$ cat src/rtl/pixel_serializer.sv
// pixel_serializer: parallel-in/serial-out pixel shifter with attribute decode.
// A holding register double-buffers one pixel/attribute byte pair. Each
// shift_en emits one registered RGBI pixel, MSB first.
// Optional feature macro: PIXSER_FLASH_EN (attr[7] with the flash input
// inverts the pixel bit). When undefined, flash and attr[7] are ignored.
module pixel_serializer #(
  parameter int PW = 8,
  parameter int CW = 3
) (
  input  logic          C,
  input  logic          R,
  input  logic [PW-1:0] pix_d,
  input  logic [7:0]    attr_d,
  input  logic          ld,
  input  logic          shift_en,
  input  logic          blank,
  input  logic [2:0]    border,
  input  logic          flash,
  output logic          req,
  output logic          ovr,
  output logic          q,
  output logic [3:0]    rgbi
);

  logic [PW-1:0] hold_pix, sh, sh_n;
  logic [7:0]    hold_attr, attr_s, attr_n;
  logic          full_h, act, act_n;
  logic [CW-1:0] cnt, cnt_n;
  logic          boundary, xfer, b;
  logic [3:0]    col_n;
  logic          q_n;

  assign req = ~full_h;

  // Next shift/attr/count state plus the colour that state produces, so the
  // first bit of a byte reaches rgbi on the same edge as its transfer.
  always_comb begin
    sh_n     = sh;
    attr_n   = attr_s;
    cnt_n    = cnt;
    act_n    = act;
    boundary = ~act | (cnt == CW'(PW-1));
    xfer     = shift_en & boundary & full_h;
    if (shift_en) begin
      if (!boundary) begin
        sh_n  = {sh[PW-2:0], 1'b0};
        cnt_n = cnt + CW'(1);
      end else if (full_h) begin
        sh_n   = hold_pix;
        attr_n = hold_attr;
        cnt_n  = '0;
        act_n  = 1'b1;
      end else begin
        act_n  = 1'b0;  // underrun: border until the next transfer
      end
    end
`ifdef PIXSER_FLASH_EN
    b = sh_n[PW-1] ^ (attr_n[7] & flash);
`else
    b = sh_n[PW-1];
`endif
    if (blank)       col_n = 4'b0000;
    else if (!act_n) col_n = {border, 1'b0};
    else if (b)      col_n = {attr_n[2:0], attr_n[6]};
    else             col_n = {attr_n[5:3], attr_n[6]};
    q_n = act_n & b;
  end

`ifndef PIXSER_FLASH_EN
  // Flash path is compiled out; keep the input and attribute bit visibly sunk.
  logic unused_flash;
  assign unused_flash = flash ^ attr_n[7];
`endif

  // Holding register: accept a load when empty or when this edge empties it.
  always_ff @(posedge C or posedge R) begin
    if (R) begin
      hold_pix  <= '0;
      hold_attr <= '0;
      full_h    <= 1'b0;
      ovr       <= 1'b0;
    end else if (ld) begin
      if (!full_h || xfer) begin
        hold_pix  <= pix_d;
        hold_attr <= attr_d;
        full_h    <= 1'b1;
      end else begin
        ovr <= 1'b1;  // sticky until reset
      end
    end else if (xfer) begin
      full_h <= 1'b0;
    end
  end

  // Shift path and registered outputs; all hold between pixel enables.
  always_ff @(posedge C or posedge R) begin
    if (R) begin
      sh     <= '0;
      attr_s <= '0;
      cnt    <= '0;
      act    <= 1'b0;
      q      <= 1'b0;
      rgbi   <= 4'b0000;
    end else if (shift_en) begin
      sh     <= sh_n;
      attr_s <= attr_n;
      cnt    <= cnt_n;
      act    <= act_n;
      q      <= q_n;
      rgbi   <= col_n;
    end
  end

endmodule
$ cat config.mk
export PLATFORM = asap7
export DESIGN_NAME = pixel_serializer
export DESIGN_NICKNAME = d
export VERILOG_FILES = /design/src/rtl/pixel_serializer.sv
export SDC_FILE = /design/constraint.sdc
export NUM_CORES = 1
export LEC_CHECK = 0
export ABC_AREA = 1
export BUFFER_PORTS_ARGS = -buffer_cell BUFx3_ASAP7_75t_R
export CORE_ASPECT_RATIO = 1.5
export CORE_MARGIN = 1
export CORE_UTILIZATION = 40
export CORNER = WC
export DETAILED_ROUTE_END_ITERATION = 10
export HOLD_SLACK_MARGIN = 8.0
export PLACE_DENSITY = 0.58
export SYNTH_ARGS = -nofsm -noshare
export SYNTH_HDL_FRONTEND = slang
export SYNTH_SLANG_ARGS = --single-unit
$ cat constraint.sdc
# times in ps, capacitances in fF
create_clock -name C -period 1020 [get_ports C]
set_clock_uncertainty 10 [all_clocks]
set_input_delay 204 -clock C [delete_from_list [all_inputs] [get_ports C]]
set_output_delay 204 -clock C [all_outputs]
set_load 2 [all_outputs]
== Word-level counts from Yosys, hierarchy flattened ==
Index checks and enable logic that the tools add are counted.

* Memories: 0
* Latch bits: 0
* Memory bits (read-only): 0
* Bits in writable memories: 0
* Register bits after elaboration: 41

* Add/sub/neg operators: 1
* Equal/unequal tests: 3
* $mul: 0
* Div/mod/pow operators: 0
* $lt $le $gt $ge: 0
* Shift operators: 0
* Reduce and logical (&&, ||, !) cells: 7
* Mux-type cells: 16
* Bitwise operators: 7

{| class="wikitable"
|+ Operators by type and width
! kind !! number
|-
| 8-bit two-way mux || 3
|-
| 7-bit two-way mux || 2
|-
| 4-bit two-way mux || 3
|-
| 2-bit AND reduction || 4
|-
| 1-bit two-way mux || 6
|-
| 3-bit two-way mux || 2
|-
| 3-bit by 1-bit adder with 3-bit output (second input constant) || 1
|-
| 1-bit AND || 3
|-
| 3-bit equality test (second input constant) || 1
|-
| 1-bit inverter || 3
|-
| 2-bit by 1-bit != test with 1-bit output (second input constant) || 1
|-
| 2-bit != test (second input constant) || 1
|-
| 2-bit nonzero test || 1
|-
| 1-bit zero test || 1
|-
| 1-bit logical OR || 1
|-
| 1-bit OR || 1
|}

== Depth between registers and ports, before layout ==
Gate-level depths: netlist (run 1).

* Depth in word-level cells: 7
* Gate-level depth with buffers: 9
* Mapped depth without buffers: 8

== Worst setup path before layout (run 1) ==
Ideal clock, no wire load.

* Path type: in2reg
* From: in shift_en
* To: reg attr_s[0]
* Setup time: 34.1 ps
* Stages: 7
* Data arrival time: 442.2 ps
* Setup slack: 533.8 ps
* Cells stage by stage: BUFx3 -> INVx2 -> NOR2x1 -> INVx1 -> BUFx3 -> NAND2x1 -> OA21x2

{| class="wikitable"
|+ RTL lines
! item !! RTL line !! text
|-
| from (decl) || 15 || <nowiki>input logic shift_en,</nowiki>
|-
| to (signal assigned) || 106 || <nowiki>attr_s <= attr_n;</nowiki>
|-
| to (decl) || 26 || <nowiki>logic [7:0] hold_attr, attr_s, attr_n;</nowiki>
|}

== Worst setup path in the final report (run 1) ==
* From: reg full_h
* To: reg attr_s[2]

* Longest elaborated chain between the ends: 2

{| class="wikitable"
|+ Ends and longest elaborated chain
! item !! RTL line !! text
|-
| from (decl) || 27 || <nowiki>logic full_h, act, act_n;</nowiki>
|-
| from (signal assigned) || 80 || <nowiki>full_h <= 1'b0;</nowiki>
|-
| from (signal assigned) || 86 || <nowiki>full_h <= 1'b1;</nowiki>
|-
| from (signal assigned) || 91 || <nowiki>full_h <= 1'b0;</nowiki>
|-
| 7-bit two-way mux || 48 || <nowiki>end else if (full_h) begin</nowiki>
|-
| 7-bit two-way mux || 45 || <nowiki>if (!boundary) begin</nowiki>
|}

Every way passes these cells.
A chain may end at the register's enable or synchronous reset.

==> summary.txt, run 1 <==
Outcome
  • Outcome: completed

Power
  • Worst vdd ir: 0.798 mV
  • Leakage: 0.306 uW
  • Power per Cell Area: 3770 mW/mm^2

Global route
  • First-pass GRT wire length: 849 um
  • Grt ovf: 0
  • Vias in the first global route: 1866
  • Largest net degree at the start of global routing: 31
  • GRT Util Overall: 0.0564

Clock network
  • CTS tree: done
  • Quantity of gates resized following cts: 0
  • Root Driver: BUFx2
  • Total CTS buffers: 5
  • CTS Buffer Depth: 2
  • CTS Sinks: 41
  • Hold_buf cts: 0
  • Setup Buffers After CTS: 0
  • Clk Latency, worst-skew pair: 82 ps
  • Clk slew on worst S/H paths: 56 ps
  • H-tree depth: 2

Synthesis
  • Synth async-reset ratio: 1.00
  • Post-synthesis area per instance: 0.141 um^2
  • Count of state elements after synthesis: 41
  • Simple-gate share of the synthesized area: 0.165
  • Compound-Gate Fraction of Synth Area: 0.250
  • Synth area leader: DFFASRHQNx1
  • Flip-flop cell with the highest count after synthesis: DFFASRHQNx1
  • Dominant combinational cell family by area after synthesis: compound AO/OA/AOI/OAI gates
  • Cells after Synth: 219
  • Sequential share of the synthesized area: 0.502
  • Xor and xnor fraction of the mapped netlist area: 0
  • Synth Cell Area: 30.9 um^2
  • Top post-synthesis cells by area: DFFASRHQNx1 50%, NOR2x1 9.3%, AO21x1 9.0%
  • Post-synth cell types: 22
  • Area share of the leading cell type in the synthesized netlist: 0.502
  • Post-synthesis adder-cell area fraction: 0
  • Ys Warns: 1

STA
  • Max Slew Vio Count: 0
  • Fin Setup TNS: 0 ps
  • Fin crit share: 0.554
  • Worst hold margin: 70.6 ps
  • Rel. slew slack: 0.336
  • Clock period minus worst slack: 566 ps
  • RSZ-0062 raised after global routing: no
  • Final Hold Violating Endpoints: 0
  • Slew @ Worst Pin: 212 ps
  • Final setup viols: 0
  • Max Clock Freq: 1770 MHz

Route
  • Post-DR vias/cell: 5.22
  • Wire length per cell: 1.33 um
  • Drt total wl: 485 um
  • Pre-antenna DRT Iters: 2
  • ANT nets after route: 0
  • Detailed-route DRC error count: 0
  • Via count: 1912
  • DR iter-0 viols: 54

Floorplanning
  • Initial Utilization: 0.412
  • Die Wd: 9.18 um
  • CORE AREA: 75.1 um^2
  • FP Rows: 39
  • I/O pin cnt: 32
  • Die Footprint: 117 um^2
  • Vert. Die Dim: 12.8 um

Worst setup path
  • Max FO, Critical Path: 16
  • Critical Path AT: 611 ps
  • Required time of the critical path: 1065 ps
  • Crit path kind: register to register
  • Crit start category: register
  • Crit. End Element: register

Layout
  • Share of layout cells above drive strength 1: 0.198
  • Layout Nets: 312
  • Most frequent cells in the layout: 41 x DFFASRHQNx1, 41 x TIEHIx1, 33 x INVx1, 33 x NOR2x1, 32 x AO21x1
  • N_diodes: 0
  • Area growth syn-to-layout: 21.4%

Placement
  • Post-DP HPWL: 356 um
  • Gpl congestion: 0.519
  • Port Buf Inserts: 29

Min path
  • Hold Path Class: register to register

Run
  • Total of max-cap violations: 0
==> area by class of cell <==
| type | count | area (um^2) |
|---|---|---|
| Fill cell | 432 | 37.5 |
| Timing Repair Buffer | 31 | 2.68 |
| Tie cell | 41 | 1.79 |
| Sequential cell | 41 | 15.5 |
| Clock buffer | 7 | 0.612 |
| Multi-Input combinational cell | 130 | 12.9 |
| Inverter | 37 | 1.72 |
| Clock inverter | 1 | 0.0729 |
| Tap cell | 78 | 2.27 |
==> through the flow <==
step | utilization | cell area (um^2) | worst slack (ps) | instances | total power, uW
finish | 0.500 | 37.6 | 454 | 366 | 142
global route | 0.500 | 37.6 | 425 | 366 | 149
CTS | 0.500 | 37.6 | 450 | 366 | 143
detailed placement | 0.491 | 36.9 | 459 | 358 | 124
global placement | 0.491 | 36.9 | 456 | 358 | 124
floorplan | - | 32.7 | 534 | 259 | 116
==> cell usage after synthesis, types with 4 or more instances <==
cell type,n
DFFASRHQNx1,41
INVx1,34
NOR2x1,33
AO21x1,32
OAI21x1,24
NAND2x1,18
BUFx2,6
OA22x2,5
AND2x2,4
AOI21x1,4
BUFx3,4
OA21x2,4
==> sequential cells by signal, summed over array words and instances (netlist names) <==
register and flops:
act 1, hold_attr 7, full_h 1, q 1
attr_s 7, ovr 1, hold_pix 8, sh 8
rgbi 4, cnt 3
==> cells by family after synthesis <==
logic type             count (synthesis)
AO/OA/AOI/OAI                         73
buffers and inverters                 47
flip-flops                            41
other                                  1
AND/OR/NAND/NOR                       57
==> report_power, final <==
group,leakage (uW),total [uW],switching (uW),internal [uW]
sequential,0.0974,66.2,11.4,54.7
clock,0.0100,19.5,11.9,7.59
combinational,0.199,56.0,29.2,26.6
==> final timing paths <==
| kind | start | endpoint | slack (ps) | cells past startpoint |
|---|---|---|---|---|
| worst min-delay path | attr_s[6]$_DFFE_PP0P_ | attr_s[6]$_DFFE_PP0P_ | 71 | 1 |
| max in group asynchronous | R | attr_s[2]$_DFFE_PP0P_ | 714 | 3 |
| worst max-delay path | full_h$_DFFE_PP0P_ | attr_s[2]$_DFFE_PP0P_ | 454 | 6 |
| min in group asynchronous | R | q$_DFFE_PP0P_ | 114 | 2 |
| worst max register to register | full_h$_DFFE_PP0P_ | attr_s[2]$_DFFE_PP0P_ | 454 | 6 |
| worst min register to register | attr_s[6]$_DFFE_PP0P_ | attr_s[6]$_DFFE_PP0P_ | 71 | 1 |
==> per-layer routing <==
metal  vias to the layer above  track usage  part of all wire  wire, um
M1                         787            -                 -         -
M2                        1060        0.124              0.44       211
M3                          50        0.108              0.48       232
M4                          15       0.0250             0.060        29
M5                           0       0.0208             0.025        12
M6                           0            0                 0         0
M7                           -            0                 0         0
==> critical path, stage by stage (launching register included) <==
cell and delay, ps:
DFFASRHQNx1 161, INVx3 48, OAI21x1 19, BUFx2 83
NOR2x1 65, INVx1 91, OA21x2 59
Power figures use the tool's default switching activity.
==> inputs of run 2 (changes only) <==
--- a/config.mk
+++ b/config.mk
@@ -13,7 +13,7 @@
 export CORNER = WC
 export DETAILED_ROUTE_END_ITERATION = 10
 export HOLD_SLACK_MARGIN = 8.0
-export PLACE_DENSITY = 0.58
+export PLACE_DENSITY = 0.6
 export SYNTH_ARGS = -nofsm -noshare
 export SYNTH_HDL_FRONTEND = slang
 export SYNTH_SLANG_ARGS = --single-unit
==> constraint.sdc (replaced) <==
# times in ps, capacitances in fF
create_clock -name C -period 520 [get_ports C]
set_clock_uncertainty 10 [all_clocks]
set_input_delay 104 -clock C [delete_from_list [all_inputs] [get_ports C]]
set_output_delay 104 -clock C [all_outputs]
set_load 2 [all_outputs]
==> run 2 against run 1 <==
Net effect:
- die area stayed put
- cell count increased by 0.82%
- power increased by 96%
- sequential share of layout area down 0.26 points
- cell area up 0.62%
- flip-flop and latch count unchanged
- critical path depth unchanged
- clock power increased by 84%
- non-clock buffer count increased by 4
- register-to-register slack worse by 420 ps
- combinational power is 100% higher
- sequential power is 93% higher
- critical path type unchanged
==> summary.txt, run 2 (synthesis gave the netlist of run 1 again) <==
STA
  • Final Hold Violating Endpoints: 0
  • Fin Setup TNS: 0 ps
  • Slew @ Worst Pin: 197 ps
  • Fin crit share: 0.926
  • Max Clock Freq: 2080 MHz
  • Final setup viols: 0
  • RSZ-0062 raised after global routing: no
  • Max Slew Vio Count: 0
  • Rel. slew slack: 0.384
  • Clock period minus worst slack: 482 ps

Route
  • Post-DR vias/cell: 5.31
  • Detailed-route DRC error count: 0
  • Wire length per cell: 1.34 um
  • Via count: 1961
  • WL M3: 247 um
  • ANT nets after route: 0
  • DRT M2 WL: 203 um
  • DR iter-0 viols: 49
  • Pre-antenna DRT Iters: 2
  • Drt total wl: 495 um
  • DR WL M4: 28 um

Floorplanning
  • Initial Utilization: 0.412
  • I/O pin cnt: 32
  • CORE AREA: 75.1 um^2
  • Die Footprint: 117 um^2
  • FP Rows: 39
  • Die Wd: 9.18 um
  • Vert. Die Dim: 12.8 um

Worst setup path
  • Critical path buffers and inverters: 1
  • Slowest library cell on the worst path: DFFASRHQNx1
  • Crit path kind: register to register
  • Crit. End Element: register
  • Crit start category: register
  • CP Cell Sequence: NOR2x1 -> AOI21x1 -> OAI21x1 -> INVx1 -> AO21x1 -> AND2x2
  • Crit path max-delay family: compound AO/OA/AOI/OAI gates
  • CP peak stage delay: 124 ps
  • Required time of the critical path: 570 ps
  • Critical Path AT: 532 ps
  • Max FO, Critical Path: 12

Run
  • Total of max-cap violations: 0

Layout
  • Final cell count without fillers: 369
  • Share of layout cells above drive strength 1: 0.206
  • N_diodes: 0
  • Most frequent cells in the layout: 41 x DFFASRHQNx1, 41 x TIEHIx1, 33 x INVx1, 33 x NOR2x1, 32 x AO21x1
  • Finished Core Util: 0.503
  • Filler cell count: 423
  • Layout Nets: 316
  • Area growth syn-to-layout: 22.1%
  • Biggest regs: hold_pix x8, sh x8

Placement
  • Placed insts: 362
  • Port Buf Inserts: 29
  • Gpl congestion: 0.524
  • Post-DP HPWL: 375 um

Clock network
  • Setup Buffers After CTS: 0
  • Quantity of gates resized following cts: 0
  • CTS Buffer Depth: 2
  • H-tree depth: 2
  • CTS Sinks: 41
  • Root Driver: BUFx2
  • Clk Latency, worst-skew pair: 79 ps
  • Hold_buf cts: 0
  • Total CTS buffers: 5
  • Clk slew on worst S/H paths: 55 ps
  • CTS tree: done

Power
  • Worst vdd ir: 1.66 mV
  • Power per Cell Area: 7350 mW/mm^2
  • Leakage: 0.310 uW

Outcome
  • Outcome: completed

Global route
  • Vias in the first global route: 1821
  • GRT Util Overall: 0.0566
  • Largest net degree at the start of global routing: 31
  • Grt ovf: 0
  • First-pass GRT wire length: 845 um

Min path
  • Hold Path Class: input port to register
[run 2: path summary, 6_finish.rpt]
path,startpoint,endpoint,slack [ps],cells past startpoint
setup / recovery,cnt[0]$_DFFE_PP0P_,cnt[2]$_DFFE_PP0P_,38,6
hold reg to reg,attr_s[6]$_DFFE_PP0P_,attr_s[6]$_DFFE_PP0P_,71,1
setup reg to reg,cnt[0]$_DFFE_PP0P_,cnt[2]$_DFFE_PP0P_,38,6
hold / removal,shift_en,attr_s[6]$_DFFE_PP0P_,33,2
max in group asynchronous,R,attr_s[2]$_DFFE_PP0P_,320,3
min in group asynchronous,R,cnt[2]$_DFFE_PP0P_,44,2
[run 2: where the power goes]
part | total [uW] | switching [uW] | internal (uW)
combinational | 114 | 59.8 | 53.7
clock | 35.9 | 21.7 | 14.2
sequential | 128 | 20.9 | 107
total | 278 | 102 | 175
[run 2: area by class of cell]
cell class / count / area [um^2] / share of cell area
Sequential cell: 41 / 15.5 / 0.411
Inverter: 37 / 1.72 / 0.0455
Tap cell: 78 / 2.27 / 0.0602
Multi-Input combinational cell: 130 / 12.9 / 0.340
Tie cell: 41 / 1.79 / 0.0475
Clock buffer: 7 / 0.612 / 0.0162
Timing Repair Buffer: 35 / 2.99 / 0.0791
[run 2: worst reg2reg max path: stages, from the launching register on]
cell and delay (ps):
DFFASRHQNx1 124, NOR2x1 41, AOI21x1 58, OAI21x1 59, INVx1 94, AO21x1 47, AND2x2 29
[run 2: layer usage]
layer,up-vias,track usage,share of wire
M4,17,0.0212,0.057
M7,-,0,0
M5,0,0.0215,0.030
M3,66,0.111,0.50
M1,794,-,-
M2,1084,0.125,0.41
M6,0,0,0
[run 2: per-stage QoR]
stage	hold slack [ps]	total power (uW)	instance area (um^2)	worst slack (ps)
3_3_place_gp	70.8	244	37.2	40.8
6_report	33.2	278	37.8	38.3
4_1_cts	28.3	281	37.8	35.7
5_1_grt	22.9	291	37.8	21.0
3_5_place_dp	72.2	245	37.2	39.6
2_1_floorplan	68.6	228	32.7	83.3
==> inputs of run 3 (changes only) <==
--- a/config.mk
+++ b/config.mk
@@ -11,9 +11,10 @@
 export CORE_MARGIN = 1
 export CORE_UTILIZATION = 40
 export CORNER = WC
+export CTS_BUF_LIST = BUFx4_ASAP7_75t_R BUFx8_ASAP7_75t_R
 export DETAILED_ROUTE_END_ITERATION = 10
 export HOLD_SLACK_MARGIN = 8.0
-export PLACE_DENSITY = 0.6
+export PLACE_DENSITY = 0.58
 export SYNTH_ARGS = -nofsm -noshare
 export SYNTH_HDL_FRONTEND = slang
 export SYNTH_SLANG_ARGS = --single-unit
==> constraint.sdc (replaced) <==
# times in ps, capacitances in fF
create_clock -name C -period 510 [get_ports C]
set_clock_uncertainty 10 [all_clocks]
set_input_delay 102 -clock C [delete_from_list [all_inputs] [get_ports C]]
set_output_delay 102 -clock C [all_outputs]
set_load 2 [all_outputs]
==> run 3 against run 2 <==
Net effect:
- non-clock buffer count up 2
- cell area up 0.93%
- cell count up 0.54%
- global-route usage up 0.13 points
- first-iteration DRC count down 45%
- die area unchanged
- critical endpoint is now rgbi[1]$_DFFE_PP0P_
==> summary.txt, run 3 (synthesis gave the netlist of run 1 again) <==
Outcome
  • Outcome: completed

Global route
  • First-pass GRT wire length: 866 um
  • Grt ovf: 0
  • Largest net degree at the start of global routing: 28
  • GRT Util Overall: 0.0580
  • Vias in the first global route: 1917

STA
  • Final Hold Violating Endpoints: 0
  • Clock period minus worst slack: 443 ps
  • Final setup viols: 0
  • Rel. slew slack: 0.425
  • Worst setup margin: 67.1 ps
  • RSZ-0062 raised after global routing: no
  • Max Clock Freq: 2260 MHz
  • Fin crit share: 0.868
  • Slew @ Worst Pin: 184 ps
  • Fin Setup TNS: 0 ps
  • Max Slew Vio Count: 0

Run
  • Total of max-cap violations: 0

Clock network
  • CTS Sinks: 41
  • CTS Buffer Depth: 2
  • Clk slew on worst S/H paths: 36 ps
  • H-tree depth: 2
  • Hold_buf cts: 0
  • Clk Latency, worst-skew pair: 81 ps
  • Total CTS buffers: 5
  • Setup Buffers After CTS: 0
  • Quantity of gates resized following cts: 0
  • CTS tree: done
  • Root Driver: BUFx4

Worst setup path
  • Crit. End Element: register
  • Required time of the critical path: 555 ps
  • Critical Path AT: 488 ps
  • Max FO, Critical Path: 13
  • Crit start category: register
  • Crit path kind: register to register

Power
  • Leakage: 0.319 uW
  • Worst vdd ir: 1.96 mV
  • Power per Cell Area: 7610 mW/mm^2

Placement
  • Port Buf Inserts: 29
  • Placement Setup Slack: 64.3 ps
  • Post-DP HPWL: 367 um
  • Placed insts: 364
  • Gpl congestion: 0.521

Floorplanning
  • Vert. Die Dim: 12.8 um
  • FP Rows: 39
  • I/O pin cnt: 32
  • Initial Utilization: 0.412
  • CORE AREA: 75.1 um^2
  • Die Footprint: 117 um^2
  • Die Wd: 9.18 um

Layout
  • Share of layout cells above drive strength 1: 0.212
  • Most frequent cells in the layout: 41 x DFFASRHQNx1, 41 x TIEHIx1, 33 x INVx1, 33 x NOR2x1
  • Biggest regs: hold_pix x8, sh x8
  • N_diodes: 0
  • Final cell count without fillers: 371
  • Area growth syn-to-layout: 23.3%
  • Layout Nets: 318

Route
  • Drt total wl: 488 um
  • Wire length per cell: 1.32 um
  • Post-DR vias/cell: 5.21
  • Detailed-route DRC error count: 0
  • ANT nets after route: 0
  • DR iter-0 viols: 27
  • Via count: 1933
  • Pre-antenna DRT Iters: 2

Min path
  • Hold Path Class: input port to register
## run 3: per-stage QoR
step	hold slack (ps)	total power, uW	instance area (um^2)	utilization
after floorplan	68.6	232	32.7	-
after global placement	71.3	248	37.4	0.498
after detailed placement	73.3	249	37.4	0.498
after CTS	27.6	293	38.1	0.508
after global routing	26.5	305	38.1	0.508
final	30.1	290	38.1	0.508
## run 3: report_power, final
part           internal [uW]  switching (uW)
clock                   21.7            22.5
sequential               110            21.9
combinational           54.5            59.7
## run 3: cell type report
| cell class | instances | area (um^2) |
|---|---|---|
| clock buffer | 7 | 0.787 |
| fill | 465 | 36.9 |
| inverter | 37 | 1.72 |
| multi-input combinational | 130 | 12.9 |
| sequential | 41 | 15.5 |
| tap | 78 | 2.27 |
| tie | 41 | 1.79 |
| timing repair buffer | 37 | 3.16 |
## run 3: final timing paths
| kind | start | endpoint | slack (ps) | cells after the start |
|---|---|---|---|---|
| setup / recovery | cnt[0]$_DFFE_PP0P_ | rgbi[1]$_DFFE_PP0P_ | 67 | 8 |
| hold / removal | shift_en | attr_s[6]$_DFFE_PP0P_ | 30 | 2 |
| setup reg to reg | cnt[0]$_DFFE_PP0P_ | rgbi[1]$_DFFE_PP0P_ | 67 | 8 |
| hold reg to reg | attr_s[6]$_DFFE_PP0P_ | attr_s[6]$_DFFE_PP0P_ | 72 | 1 |
| max in group asynchronous | R | ovr$_DFFE_PP0P_ | 310 | 3 |
| min in group asynchronous | R | sh[7]$_DFFE_PP0P_ | 49 | 2 |
## run 3: routing by layer
metal	track usage	routed length, um	vias to the layer above
M1	-	-	798
M2	0.127	206	1058
M3	0.110	230	60
M4	0.0243	32	17
M5	0.0254	18	0
M6	0	0	0
M7	0	0	-
## run 3: critical path, cell delays in order, from the launching register on
cell and delay (ps):
DFFASRHQNx1 117, NOR2x1 40, AOI21x1 36, BUFx2 73, AND2x2 48, OAI21x1 28, NOR2x1 25, NOR2x1 21
OAI21x1 18
